$ cat src/rtl/unicone_pkg.sv
// Shared unicone defaults used by the serial/parallel conversion blocks.
package unicone_pkg;

    localparam int DESER_WIDTH       = 8;
    localparam int DESER_COUNT_WIDTH = 3;

endpackage

$ cat src/rtl/deserializer.sv
// Serial-to-parallel converter: shifts MSB-first bits into a word, parks the
// finished word in a one-deep hold register and pulses it out on par_strobe.
module deserializer
    import unicone_pkg::*;
#(
    parameter int WIDTH       = DESER_WIDTH,
    parameter int COUNT_WIDTH = DESER_COUNT_WIDTH
) (
    input  logic             clk,
    input  logic             reset,
    input  logic             ser_data,
    input  logic             ser_strobe,
    output logic             ser_ready,
    input  logic             flush,
    output logic [WIDTH-1:0] par_data,
    input  logic             par_ready,
    output logic             par_strobe,
    output logic             is_empty,
    output logic             overflow
);

    typedef enum logic [1:0] {
        S_EMPTY = 2'd0,
        S_HELD  = 2'd1,
        S_PULSE = 2'd2
    } state_t;

    localparam logic [COUNT_WIDTH-1:0] LAST_BIT = COUNT_WIDTH'(WIDTH - 1);

    state_t                 state_q, state_d;
    logic [WIDTH-1:0]       shifter_q, shifter_d;
    logic [COUNT_WIDTH-1:0] bit_count_q, bit_count_d;
    logic [WIDTH-1:0]       hold_q, hold_d;
    logic                   hold_full_q, hold_full_d;
    logic [WIDTH-1:0]       par_data_q, par_data_d;
    logic                   overflow_q, overflow_d;
    logic                   accept_s;
    logic                   word_done_s;
    logic [WIDTH-1:0]       shifted_s;

    // Back-pressure only when the next bit would complete a word with nowhere to go.
    assign ser_ready  = !(hold_full_q && (bit_count_q == LAST_BIT));
    assign par_strobe = (state_q == S_PULSE);
    assign is_empty   = (bit_count_q == '0) && !hold_full_q && (state_q != S_PULSE);
    assign par_data   = par_data_q;
    assign overflow   = overflow_q;

    // Next-state logic for the shifter, hold register and output FSM.
    always_comb begin
        state_d     = state_q;
        shifter_d   = shifter_q;
        bit_count_d = bit_count_q;
        hold_d      = hold_q;
        hold_full_d = hold_full_q;
        par_data_d  = par_data_q;
        overflow_d  = overflow_q;

        accept_s    = ser_strobe && ser_ready && !flush;
        word_done_s = accept_s && (bit_count_q == LAST_BIT);
        shifted_s   = {shifter_q[WIDTH-2:0], ser_data};

        if (flush) begin
            shifter_d   = '0;
            bit_count_d = '0;
            overflow_d  = 1'b0;
        end else if (accept_s) begin
            shifter_d = shifted_s;
            if (word_done_s) begin
                bit_count_d = '0;
                hold_d      = shifted_s;
                hold_full_d = 1'b1;
            end else begin
                bit_count_d = bit_count_q + COUNT_WIDTH'(1);
            end
        end else if (ser_strobe) begin
            overflow_d = 1'b1;
        end else begin
            overflow_d = overflow_q;
        end

        // A word never completes while S_HELD (ser_ready is low then), so
        // clearing hold_full here cannot lose a freshly completed word.
        case (state_q)
            S_EMPTY: begin
                if (hold_full_d) begin
                    state_d = S_HELD;
                end else begin
                    state_d = S_EMPTY;
                end
            end
            S_HELD: begin
                if (par_ready) begin
                    par_data_d  = hold_q;
                    hold_full_d = 1'b0;
                    state_d     = S_PULSE;
                end else begin
                    state_d = S_HELD;
                end
            end
            S_PULSE: begin
                if (hold_full_d) begin
                    state_d = S_HELD;
                end else begin
                    state_d = S_EMPTY;
                end
            end
            default: begin
                state_d = S_EMPTY;
            end
        endcase
    end

    // State registers with asynchronous reset.
    always_ff @(posedge clk or posedge reset) begin
        if (reset) begin
            state_q     <= S_EMPTY;
            shifter_q   <= '0;
            bit_count_q <= '0;
            hold_q      <= '0;
            hold_full_q <= 1'b0;
            par_data_q  <= '0;
            overflow_q  <= 1'b0;
        end else begin
            state_q     <= state_d;
            shifter_q   <= shifter_d;
            bit_count_q <= bit_count_d;
            hold_q      <= hold_d;
            hold_full_q <= hold_full_d;
            par_data_q  <= par_data_d;
            overflow_q  <= overflow_d;
        end
    end

endmodule

$ cat config.mk
export PLATFORM = asap7
export DESIGN_NAME = deserializer
export DESIGN_NICKNAME = d
export VERILOG_FILES = /design/src/rtl/unicone_pkg.sv /design/src/rtl/deserializer.sv
export SDC_FILE = /design/constraint.sdc
export NUM_CORES = 1
export LEC_CHECK = 0
export BUFFER_PORTS_ARGS = -buffer_cell BUFx2_ASAP7_75t_R
export CAP_MARGIN = 0
export CORE_ASPECT_RATIO = 1.25
export CORE_UTILIZATION = 58
export CORNER = BC
export DETAILED_ROUTE_END_ITERATION = 16
export GPL_ROUTABILITY_DRIVEN = 0
export MAX_ROUTING_LAYER = M5
export PLACE_DENSITY = 0.8
export SYNTH_ARGS = -nofsm -noshare
export SYNTH_HDL_FRONTEND = slang
export SYNTH_SLANG_ARGS = --single-unit
$ cat constraint.sdc
# times in ps, capacitances in fF
create_clock -name clk -period 160 [get_ports clk]
set_input_delay 8 -clock clk [delete_from_list [all_inputs] [get_ports clk]]
set_output_delay 8 -clock clk [all_outputs]
set_load 1 [all_outputs]
==> results of run 1 <==
## cells by family after synthesis
| logic type | Yosys count |
|---|---|
| DFF | 30 |
| AOI/OAI and AO/OA | 39 |
| and+or+nand+nor | 30 |
| buffers and inverters | 42 |
| other | 1 |
## synthesized netlist by cell type
| cell type | instances | area [um2] |
|---|---|---|
| AND5x2 | 1 | 0.292 |
| AND3x1 | 2 | 0.175 |
| TIEHIx1 | 1 | 0.0437 |
| NOR2x1 | 1 | 0.0875 |
| NAND2x1 | 1 | 0.0875 |
| NOR2x2 | 1 | 0.146 |
| AND2x2 | 1 | 0.0875 |
| OR3x2 | 1 | 0.102 |
| BUFx6f | 2 | 0.292 |
| AOI211x1 | 8 | 1.40 |
| BUFx2 | 4 | 0.292 |
| AND4x2 | 1 | 0.117 |
| INVx1 | 33 | 1.44 |
| OR3x1 | 1 | 0.0875 |
| OR5x1 | 9 | 1.05 |
| NOR3x1 | 1 | 0.160 |
| AND3x2 | 1 | 0.102 |
| BUFx3 | 3 | 0.262 |
| AOI21x1 | 8 | 0.933 |
| DFFASRHQNx1 | 30 | 11.4 |
| AO21x1 | 2 | 0.175 |
| OR4x1 | 1 | 0.102 |
| AO21x2 | 8 | 0.816 |
| OA21x2 | 13 | 1.33 |
| AND4x1 | 8 | 0.816 |
## worst register-to-register path, stage by stage, from the launching register on
cell and delay, ps:
DFFASRHQNx1 45, BUFx3 19, BUFx3 14, OR3x2 31
OR5x1 30, OA21x2 14
## worst max-delay path by stage
stage | startpoint | endpoint | slack, ps
after floorplan | bit_count_q[0]$_DFFE_PP0P_ | overflow$_DFFE_PP0P_ | 12
after global placement | bit_count_q[0]$_DFFE_PP0P_ | state_q[0]$_DFF_PP0_ | 13
after detailed placement | bit_count_q[0]$_DFFE_PP0P_ | state_q[0]$_DFF_PP0_ | 9
after CTS | bit_count_q[1]$_DFFE_PP0P_ | is_empty | -2
after global routing | bit_count_q[1]$_DFFE_PP0P_ | is_empty | -7
final | hold_full_q$_DFF_PP0_ | is_empty | -2
## cells in the final DEF, fill, tap and decap left out, types with 2 or more instances in the layout
master / instances
AND3x1: 2
AND4x1: 8
AO21x1: 2
AO21x2: 8
AOI211x1: 8
AOI21x1: 8
BUFx12: 2
BUFx2: 25
BUFx3: 16
BUFx6f: 3
DFFASRHQNx1: 30
INVx1: 32
OA21x2: 13
OR5x1: 9
TIEHIx1: 30
## routing by layer
| metal | vias up | share of wire, % | GRT usage (%) |
|---|---|---|---|
| M3 | 63 | 57 | 16.1 |
| M4 | 15 | 6.3 | 2.58 |
| M2 | 828 | 34 | 13.7 |
| M5 | 0 | 2.5 | 2.42 |
| M7 | - | 0 | - |
| M1 | 587 | - | - |
| M6 | 0 | 0 | - |
## flip-flops by register name (all words and copies together), names as in the netlist
signal       count
hold_full_q      1
par_data         8
bit_count_q      3
shifter_q        7
overflow         1
hold_q           8
state_q          2
## cell type report
class	instances	area, um2
multi-input combinational	69	8.06
clock buffer	7	0.831
fill	189	8.59
tie	30	1.31
sequential	30	11.4
clock inverter	1	0.0729
inverter	33	1.46
tap	50	1.46
timing repair buffer	39	3.30
## through the flow
step / util [%] / std cells / setup WS (ps)
after floorplan: - / 171 / 12.0
after global placement: 70.2 / 237 / 13.1
after detailed placement: 70.2 / 237 / 9.40
after CTS: 75.3 / 254 / -2.18
after global routing: 76.4 / 259 / -6.69
final: 76.4 / 259 / -2.22
## power breakdown
part	switching, W	internal [W]
Sequential	0.0000400	0.000268
Clock	0.000101	0.000129
Combinational	0.000103	0.000102
## timing repair
item | in CTS | in global routing
pin swaps | 3 | 9
cloned | 0 | 0
resized for setup | 5 | 0
endpoints found under the hold margin | 32 | 1
setup buffers | 5 | 4
hold buffers | 4 | 1
endpoints found under the setup margin | 2 | 9
==> results.md, run 1 <==
* Status: finished, violations left
* Failing checks: setup timing
* Final Skew at approximately 3.0 ps
* Layout cell share with drive strength beyond 1 at 35.9%
* HP Class: input port to asynchronous set/reset pin
* MaxCap Viol Count at 0
* Max Slew Vio Count at 0
* Pwr per Cell Area at ~27000 mW/mm2
* Routed WL per cell at between 1 and 1.5 um
* XOR/XNOR Fraction of Synth Area at 0%
* Worst slew margin at between 70% and 80%
* Setup crit end kind: output pin
* Adder-cell share of the synthesized area at 0%
* Total CTS buffers at 5
* WP depth at 4
* Worst path slowest cell: DFFASRHQNx1
* Post-synthesis cell count at 142
* Post-synthesis compound-gate area fraction at between 20% and 30%
* I/O pin cnt at 18
* Clock latency on the worst-skew pair at between 30 and 40 ps
* H-tree depth reported by CTS at 2
* Rows at 25
* # DRC at 0
* Final setup vio count at 1
* Via count at around 1500
* Vias/cell at around 5.8
* Post-synthesis cell type count at 25
* Worst R2R End: hold_q[1]$_DFFE_PP0P_
* Gr usage total at under 10%
* M3 wire len at around 210 um
* Buf/Inv on CP at 2
* Final Hold Fails at 0
* Tcrit/Tclk final at 101%
* Simple-gate area share of the yosys netlist at roughly 16%
* Die Ht at 8.85 um
* Critical path type: flop to output pin
* Routed Antenna Nets at 0
* Drt first-iter violations at 26
* CTS tree: built
* Syn avg cell area at between 0.15 and 0.2 um2
* CTS clk-pin slew, worst paths at 22 ps
* Layout area overhead at 28.0%
* Most used cell, CP: BUFx3
* Root Driver: BUFx2
* Worst-path fanout max at 2
* F_max at 6160 MHz
* Initial Util at between 50% and 60%
* Leak Pwr at approximately 14 nW
* WL M2 at roughly 120 um
* Slew @ Worst Pin at 73.6 ps
* Final worst slack at -2.22 ps
* Final Cell Area at 27.9 um2
* CTS max path bufs at 2
* Total Wirelength at 366 um
* Seq/Total Area, Yosys at a little over half
* Detailed placer's ending HPWL at between 200 and 300 um
* WL M4 at 23 um
* # nets final at about 210
* Die Wd at ~7.5 um
* VDD IR-drop max at about 11000 uV
* RSZ-0062 raised after global routing: true
* Post-DP Area at about 26 um2
* Setup TNS at -2.22 ps
* Total power at 0.000743 W
* First-pass GRT wire length at roughly 600 um
* Critical Path AT at about 150 ps
* DRT Pass-1 Iters at 2
* N_diodes at 0
* Worst setup SP type: flop
* YS warnings at 1
* Seq cells post-synth at 30
* Port bufs at 17
* CP max stage delay at approximately 47 ps
* Die area at about 66 um2
* Core box area at 36.5 um2
* Largest family of logic cells by synthesized area: compound AO/OA/AOI/OAI gates
* Worst hold slack at between 3 and 4 ps
* Gr ovfl total at 0
* Reg-to-Reg Start: bit_count_q[0]$_DFFE_PP0P_
* Vias in the first global route at between 1000 and 1500
* Fin crit period at between 150 and 200 ps
* Worst Path Required at 152 ps
* Crit-path leading delay family: flip-flops
* Clock Sink Count at 30
* Worst R2R Setup Slack at roughly 3.7 ps
* Worst R2R Path Depth at 5
* Pin count of the biggest net entering global routing at 31
* Critical-path cell list: BUFx3 -> AND4x2 -> OA21x2 -> BUFx3
* Netlist Area Pre-Place at ~22 um2
(Power assumes the default switching activity.)
==> run 2: changes to the inputs <==
- CELL_PAD_IN_SITES_DETAIL_PLACEMENT: not set -> 2
- CELL_PAD_IN_SITES_GLOBAL_PLACEMENT: not set -> 2
- CORE_UTILIZATION: 58 -> 40
==> run 2 against run 1 <==
  * The flow still finishes with violations (setup timing)
  * Register-to-register slack barely moved
  * Combinational power rose by 3%
  * Core utilization fell by 23 points
  * Design area rose by 0.68%
  * Routed wire length rose by 25%
  * First-iteration DRC count fell by 65%
  * Power rose by 1.6%
  * Largest power group unchanged
==> results.md, run 2 (synthesis results as in run 1) <==
* Worst slew margin at 77.1% (+0.10 points)
* Drt first-iter violations at 9 (-65%)
* Pin count of the biggest net entering global routing at 31 (unchanged)
* HP Class: input port to flop
* Gr ovfl total at 0 (unchanged)
* Clock Sink Count at 30 (unchanged)
* Setup crit end kind: output pin
* Min-Delay Endpoint: par_data[3]$_DFFE_PP0P_
* Die Wd at 8.60 um (+15%)
* Pre-CTS setup slack at 7.32 ps (-2.07 ps)
* Most frequent cells in the layout: INVx1, DFFASRHQNx1, TIEHIx1
* Final setup vio count at 1 (unchanged)
* Final Skew at 3.36 ps (+0.308 ps)
* Max Slew Vio Count at 0 (unchanged)
* Final Cell Area at 28.1 um2 (+0.68%)
* Worst R2R Setup Slack at 2 ps (about the same)
* F_max at 6110 MHz (-0.84%)
* First-pass GRT wire length at 749 um (+23%)
* CTS tree: built
* Worst R2R Path Depth at 5 (unchanged)
* Initial Util at 41.1% (-19 points)
* Critical Path AT at 156 ps (about the same)
* Port bufs at 17 (unchanged)
* Net Switching at 0.000254 W (+4.3%)
* Die area at 88.1 um2 (+33%)
* Worst setup SP type: flop
* Routed Antenna Nets at 0 (unchanged)
* Via count at 1547 (+3.6%)
* Detailed placer's ending HPWL at 330 um (+19%)
* WHS Path Cells at 3
* Root Driver: BUFx2
* # nets final at 210 (-1.9%)
* Worst hold slack at 3.13 ps (-0.101 ps)
* Total power at 0.000755 W (+1.6%)
* Sequential Power Share at 41.1% (-0.4 points)
* Sw frac at 33.7% (+0.86 points)
* Post-Route Utilization at 53.0% (-23 points)
* Status: finished, violations left
* Total Wirelength at 457 um (+25%)
* CTS max path bufs at 2 (unchanged)
* Tcrit/Tclk final at 102% (+0.85 points)
* CTS clk-pin slew, worst paths at 23 ps (about the same)
* Clock latency on the worst-skew pair at 38 ps (about the same)
* Comb pwr share at 28.0% (+0.5 points)
* Die Ht at 10.2 um (+16%)
* Post-DP Area at 26.0 um2 (+1.6%)
* H-tree depth reported by CTS at 2 (unchanged)
* Final Hold Fails at 0 (unchanged)
* Core box area at 52.9 um2 (+45%)
* N_diodes at 0 (unchanged)
* I/O pin cnt at 18 (unchanged)
* Total CTS buffers at 5 (unchanged)
* MaxCap Viol Count at 0 (unchanged)
* Worst R2R End: hold_q[7]$_DFFE_PP0P_
* RSZ-0062 raised after global routing: true
* Int Power at 0.000501 W (+0.30%)
* Slew @ Worst Pin at 73.2 ps (-0.334 ps)
* Routed WL per cell at 1.72 um (+22%)
* Vias/cell at 5.84 (+1.3%)
* Failing checks: setup timing
* Gr usage total at 9.07% (-0.27 points)
* DRT Pass-1 Iters at 2 (unchanged)
* Vias in the first global route at 1529 (+6.3%)
* Fin crit period at 164 ps (+1.37 ps)
* Layout cell share with drive strength beyond 1 at 36.1% (+0.21 points)
* # DRC at 0 (unchanged)
* Worst Path Required at 152 ps (about the same)
* Pwr per Cell Area at 26900 mW/mm2 (+0.92%)
* Layout area overhead at 28.9%
* Leak Pwr at 12.9 nW (-5.2%)
* Critical path type: flop to output pin
* VDD IR-drop max at 4630 uV (-58%)
* Worst hold start: par_ready
* Reg-to-Reg Start: bit_count_q[0]$_DFFE_PP0P_
* Worst-path fanout max at 2 (unchanged)
* Final worst slack at -3.59 ps (-1.37 ps)
* Rows at 30 (+20%)
* Clock Power Share at 30.9% (about the same)
[run 2: cell types whose count changed in the layout (fill, tap and decap cells not counted)]
cell and delta:
AND5x2 +1, BUFx3 -5, INVx1 -2, INVx2 +2, OR4x1 -1, OR4x2 +1
[run 2: layout make-up]
cell class / count / area, um2
clock buffers: 7 / 0.831
clock inverters: 1 / 0.0729
fillers: 372 / 24.9
inverters: 33 / 1.49
multi-input cells: 70 / 8.37
flip-flops and latches: 30 / 11.4
well taps: 60 / 1.75
tie cells: 30 / 1.31
repair buffers: 34 / 2.86
[run 2: per-stage QoR]
step | setup TNS (ps) | cells
finish | -3.59 | 265
global placement | 0 | 247
CTS | -3.27 | 263
detailed placement | 0 | 247
floorplan | 0 | 171
global route | -13.5 | 265
[run 2: how the worst max path moves through the flow]
stage               slack [ps]                        from                   end  depth (start not counted)
floorplan                   12  bit_count_q[0]$_DFFE_PP0P_  overflow$_DFFE_PP0P_                          5
global placement            12  bit_count_q[0]$_DFFE_PP0P_  state_q[0]$_DFF_PP0_                          4
detailed placement           7  bit_count_q[1]$_DFFE_PP0P_  state_q[0]$_DFF_PP0_                          4
CTS                         -3       hold_full_q$_DFF_PP0_              is_empty                          4
global route               -10       hold_full_q$_DFF_PP0_              is_empty                          4
finish                      -4       hold_full_q$_DFF_PP0_              is_empty                          4
[run 2: per-layer routing]
metal / vias to the layer above / wire length (um) / GRT usage [%]
M1: 583 / - / -
M2: 898 / 166 / 12.7
M3: 51 / 257 / 16.0
M4: 15 / 19 / 2.24
M5: 0 / 14 / 2.88
M6: 0 / 0 / -
M7: - / 0 / -
[run 2: critical path, cell delays in order (launching register included)]
cell and delay, ps:
DFFASRHQNx1 47, BUFx3 17, AND4x2 26, OA21x2 16
BUFx3 12
[run 2: power groups by stage]
stage	clock [W]	sequential [W]	combinational, W
floorplan	0	0.000312	0.000139
global placement	0	0.000314	0.000198
detailed placement	0	0.000317	0.000205
CTS	0.000237	0.000311	0.000212
global route	0.000248	0.000313	0.000224
finish	0.000234	0.000310	0.000211
[run 2: repair_timing]
action	in CTS	in global routing
gates resized for setup	2	5
pin swaps	6	6
cloned	0	1
endpoints found under the setup margin	1	11
setup buffers	3	1
endpoints found under the hold margin	32	0
hold buffers	5	0
==> run 3: changes to the inputs <==
- PLACE_DENSITY: 0.8 -> 0.86
==> run 3 against run 2 <==
  * The run still ends with setup timing unresolved
  * Routed wire length decreased by 0.88%
  * Register-to-register slack got worse by 4 ps
  * Sequential share of layout area is 0.73 points higher
  * Global-route usage barely moved
  * Non-clock buffer count is 1 lower
  * Final cell count fell by 0.75%
  * Critical endpoint is now ser_ready
  * Maximum frequency fell by 0.82%
  * Die area is the same
  * Clock-buffer cell count rose by 1
  * Largest cell class unchanged
  * Flip-flop and latch count is the same
  * Critical path depth is 2 lower
==> results.md, run 3 (synthesis results as in run 1) <==
* CP max stage delay at 56 ps (+8 ps)
* Total Wirelength at 453 um (-0.88%)
* Root Driver: BUFx2
* RSZ-0062 raised after global routing: true
* Max Slew Vio Count at 0 (unchanged)
* Filler cells at 377 (+1.3%)
* Worst hold slack at 1.50 ps (-1.63 ps)
* Pin count of the biggest net entering global routing at 31 (unchanged)
* Commonest non-fill, non-tap cell in the layout: INVx1
* Port bufs at 17 (unchanged)
* Vias/cell at 5.70 (-2.4%)
* Worst-path fanout max at 7 (+5)
* HP Class: input port to flop
* Core box area at 52.9 um2 (unchanged)
* Clock latency on the worst-skew pair at 36 ps (-2 ps)
* Detailed placer's ending HPWL at 330 um (-0.24%)
* Post-Route Utilization at 52.1% (-0.94 points)
* Final setup vio count at 8 (+7)
* Most frequent cells in the layout: INVx1, DFFASRHQNx1, TIEHIx1
* Total power at 0.000735 W (-2.7%)
* CTS clk-pin slew, worst paths at 21 ps (-2 ps)
* Final Hold Fails at 0 (unchanged)
* Layout area overhead at 26.6%
* Worst Path Required at 152 ps (about the same)
* M3 wire len at 257 um (unchanged)
* Worst setup SP type: flop
* Setup TNS at -15.1 ps (-11.5 ps)
* M3 Track Usage GR at 16.3% (+0.33 points)
* Drt first-iter violations at 9 (unchanged)
* Die area at 88.1 um2 (unchanged)
* Status: finished, violations left
* # DRC at 0 (unchanged)
* H-tree depth reported by CTS at 2 (unchanged)
* Die Wd at 8.60 um (unchanged)
* Critical path type: flop to output pin
* M2 GRT Util at 13.3% (+0.62 points)
* DRT Pass-1 Iters at 4 (+2)
* Slew @ Worst Pin at 75.4 ps (+2.20 ps)
* Worst path slowest cell: DFFASRHQNx1
* I/O pin cnt at 18 (unchanged)
* VDD IR-drop max at 4090 uV (-12%)
* Critical-path cell list: OR4x2 -> BUFx3
* Worst slew margin at 76.4% (-0.69 points)
* Initial Util at 41.1% (unchanged)
* DP Cell Count at 248 (+0.40%)
* Layout cell share with drive strength beyond 1 at 35.0% (-1.1 points)
* Fin crit period at 165 ps (+1.35 ps)
* CTS max path bufs at 2 (unchanged)
* Critical Path AT at 157 ps (about the same)
* # nets final at 208 (-0.95%)
* Gr usage total at 9.08% (+0.0098 points)
* MaxCap Viol Count at 0 (unchanged)
* CTS tree: built
* N_diodes at 0 (unchanged)
* Gr ovfl total at 0 (unchanged)
* Total CTS buffers at 5 (unchanged)
* Die Ht at 10.2 um (unchanged)
* Final worst slack at -4.93 ps (-1.35 ps)
* GR peak layer: M3
* Setup crit end kind: output pin
* Final Skew at 3.02 ps (-0.341 ps)
* Tcrit/Tclk final at 103% (+0.84 points)
* Via count at 1498 (-3.2%)
* Routed WL per cell at 1.72 um (-0.12%)
* Routed Antenna Nets at 0 (unchanged)
* Clock Sink Count at 30 (unchanged)
* Rows at 30 (unchanged)
* Pwr per Cell Area at 26700 mW/mm2 (-0.96%)
* Fin cells at 263 (-0.75%)
* Vias in the first global route at 1592 (+4.1%)
* First-pass GRT wire length at 772 um (+3.1%)
* WL M4 at 21 um (+11%)
* Leak Pwr at 12.6 nW (-2.7%)
* WL M2 at 160 um (-3.6%)
* Failing checks: setup timing
* M4 Track Usage GR at 1.87% (-0.36 points)
* F_max at 6060 MHz (-0.82%)
==> run 3: cell types whose count changed in the layout (fill, tap and decap cells not counted) <==
cell    before  now
AND5x2       2    1
BUFx12       2    1
BUFx3       11   12
BUFx6f       3    2
BUFx8        0    1
INVx1       30   31
INVx2        3    2
INVx3        1    0
==> run 3: final timing paths <==
path / from / cells after the start / slack (ps) / endpoint
setup / recovery: bit_count_q[2]$_DFFE_PP0P_ / 2 / -5 / ser_ready
hold / removal: flush / 4 / 2 / bit_count_q[2]$_DFFE_PP0P_
setup reg to reg: bit_count_q[2]$_DFFE_PP0P_ / 4 / -2 / shifter_q[1]$_DFFE_PP0P_
hold reg to reg: par_data[1]$_DFFE_PP0P_ / 1 / 40 / par_data[1]$_DFFE_PP0P_
max in group asynchronous: reset / 4 / 136 / shifter_q[6]$_DFFE_PP0P_
min in group asynchronous: reset / 4 / 5 / hold_q[0]$_DFFE_PP0P_
==> run 3: routing by layer <==
layer,part of all wire [%],vias up
M7,0,-
M4,4.6,16
M3,57,50
M1,-,575
M5,2.9,0
M2,35,857
M6,0,0
==> run 3: layout make-up <==
type	count	area, um2	share of cell area [%]
sequential	30	11.4	41.3
inverter	33	1.47	5.34
timing repair buffer	33	2.73	9.89
multi-input combinational	69	8.08	29.3
tap	60	1.75	6.35
tie	30	1.31	4.76
clock buffer	8	0.846	3.07
==> run 3: through the flow <==
stage	instance area, um2	worst slack (ps)
after floorplan	23.0	12.0
after global placement	26.1	5.69
after detailed placement	26.1	1.49
after CTS	27.5	-3.65
after global routing	27.6	-9.99
final	27.6	-4.93
==> run 3: worst max-delay path: cells and delay by family (launching register included) <==
family / cells / cell delay, ps
DFF: 1 / 56
and+or+nand+nor: 1 / 45
buffers and inverters: 1 / 18
==> run 3: power by group <==
group | switching (W) | internal [W] | total (W)
logic | 0.000106 | 0.000101 | 0.000207
clock network | 0.0000962 | 0.000120 | 0.000216
registers | 0.0000429 | 0.000268 | 0.000311
==> run 3: what timing repair did <==
action	in CTS	in global routing
hold buffers	4	0
hold endpoints to repair	32	0
endpoints found under the setup margin	9	11
setup buffers	3	0
gates resized for setup	4	1
pin swaps	2	1
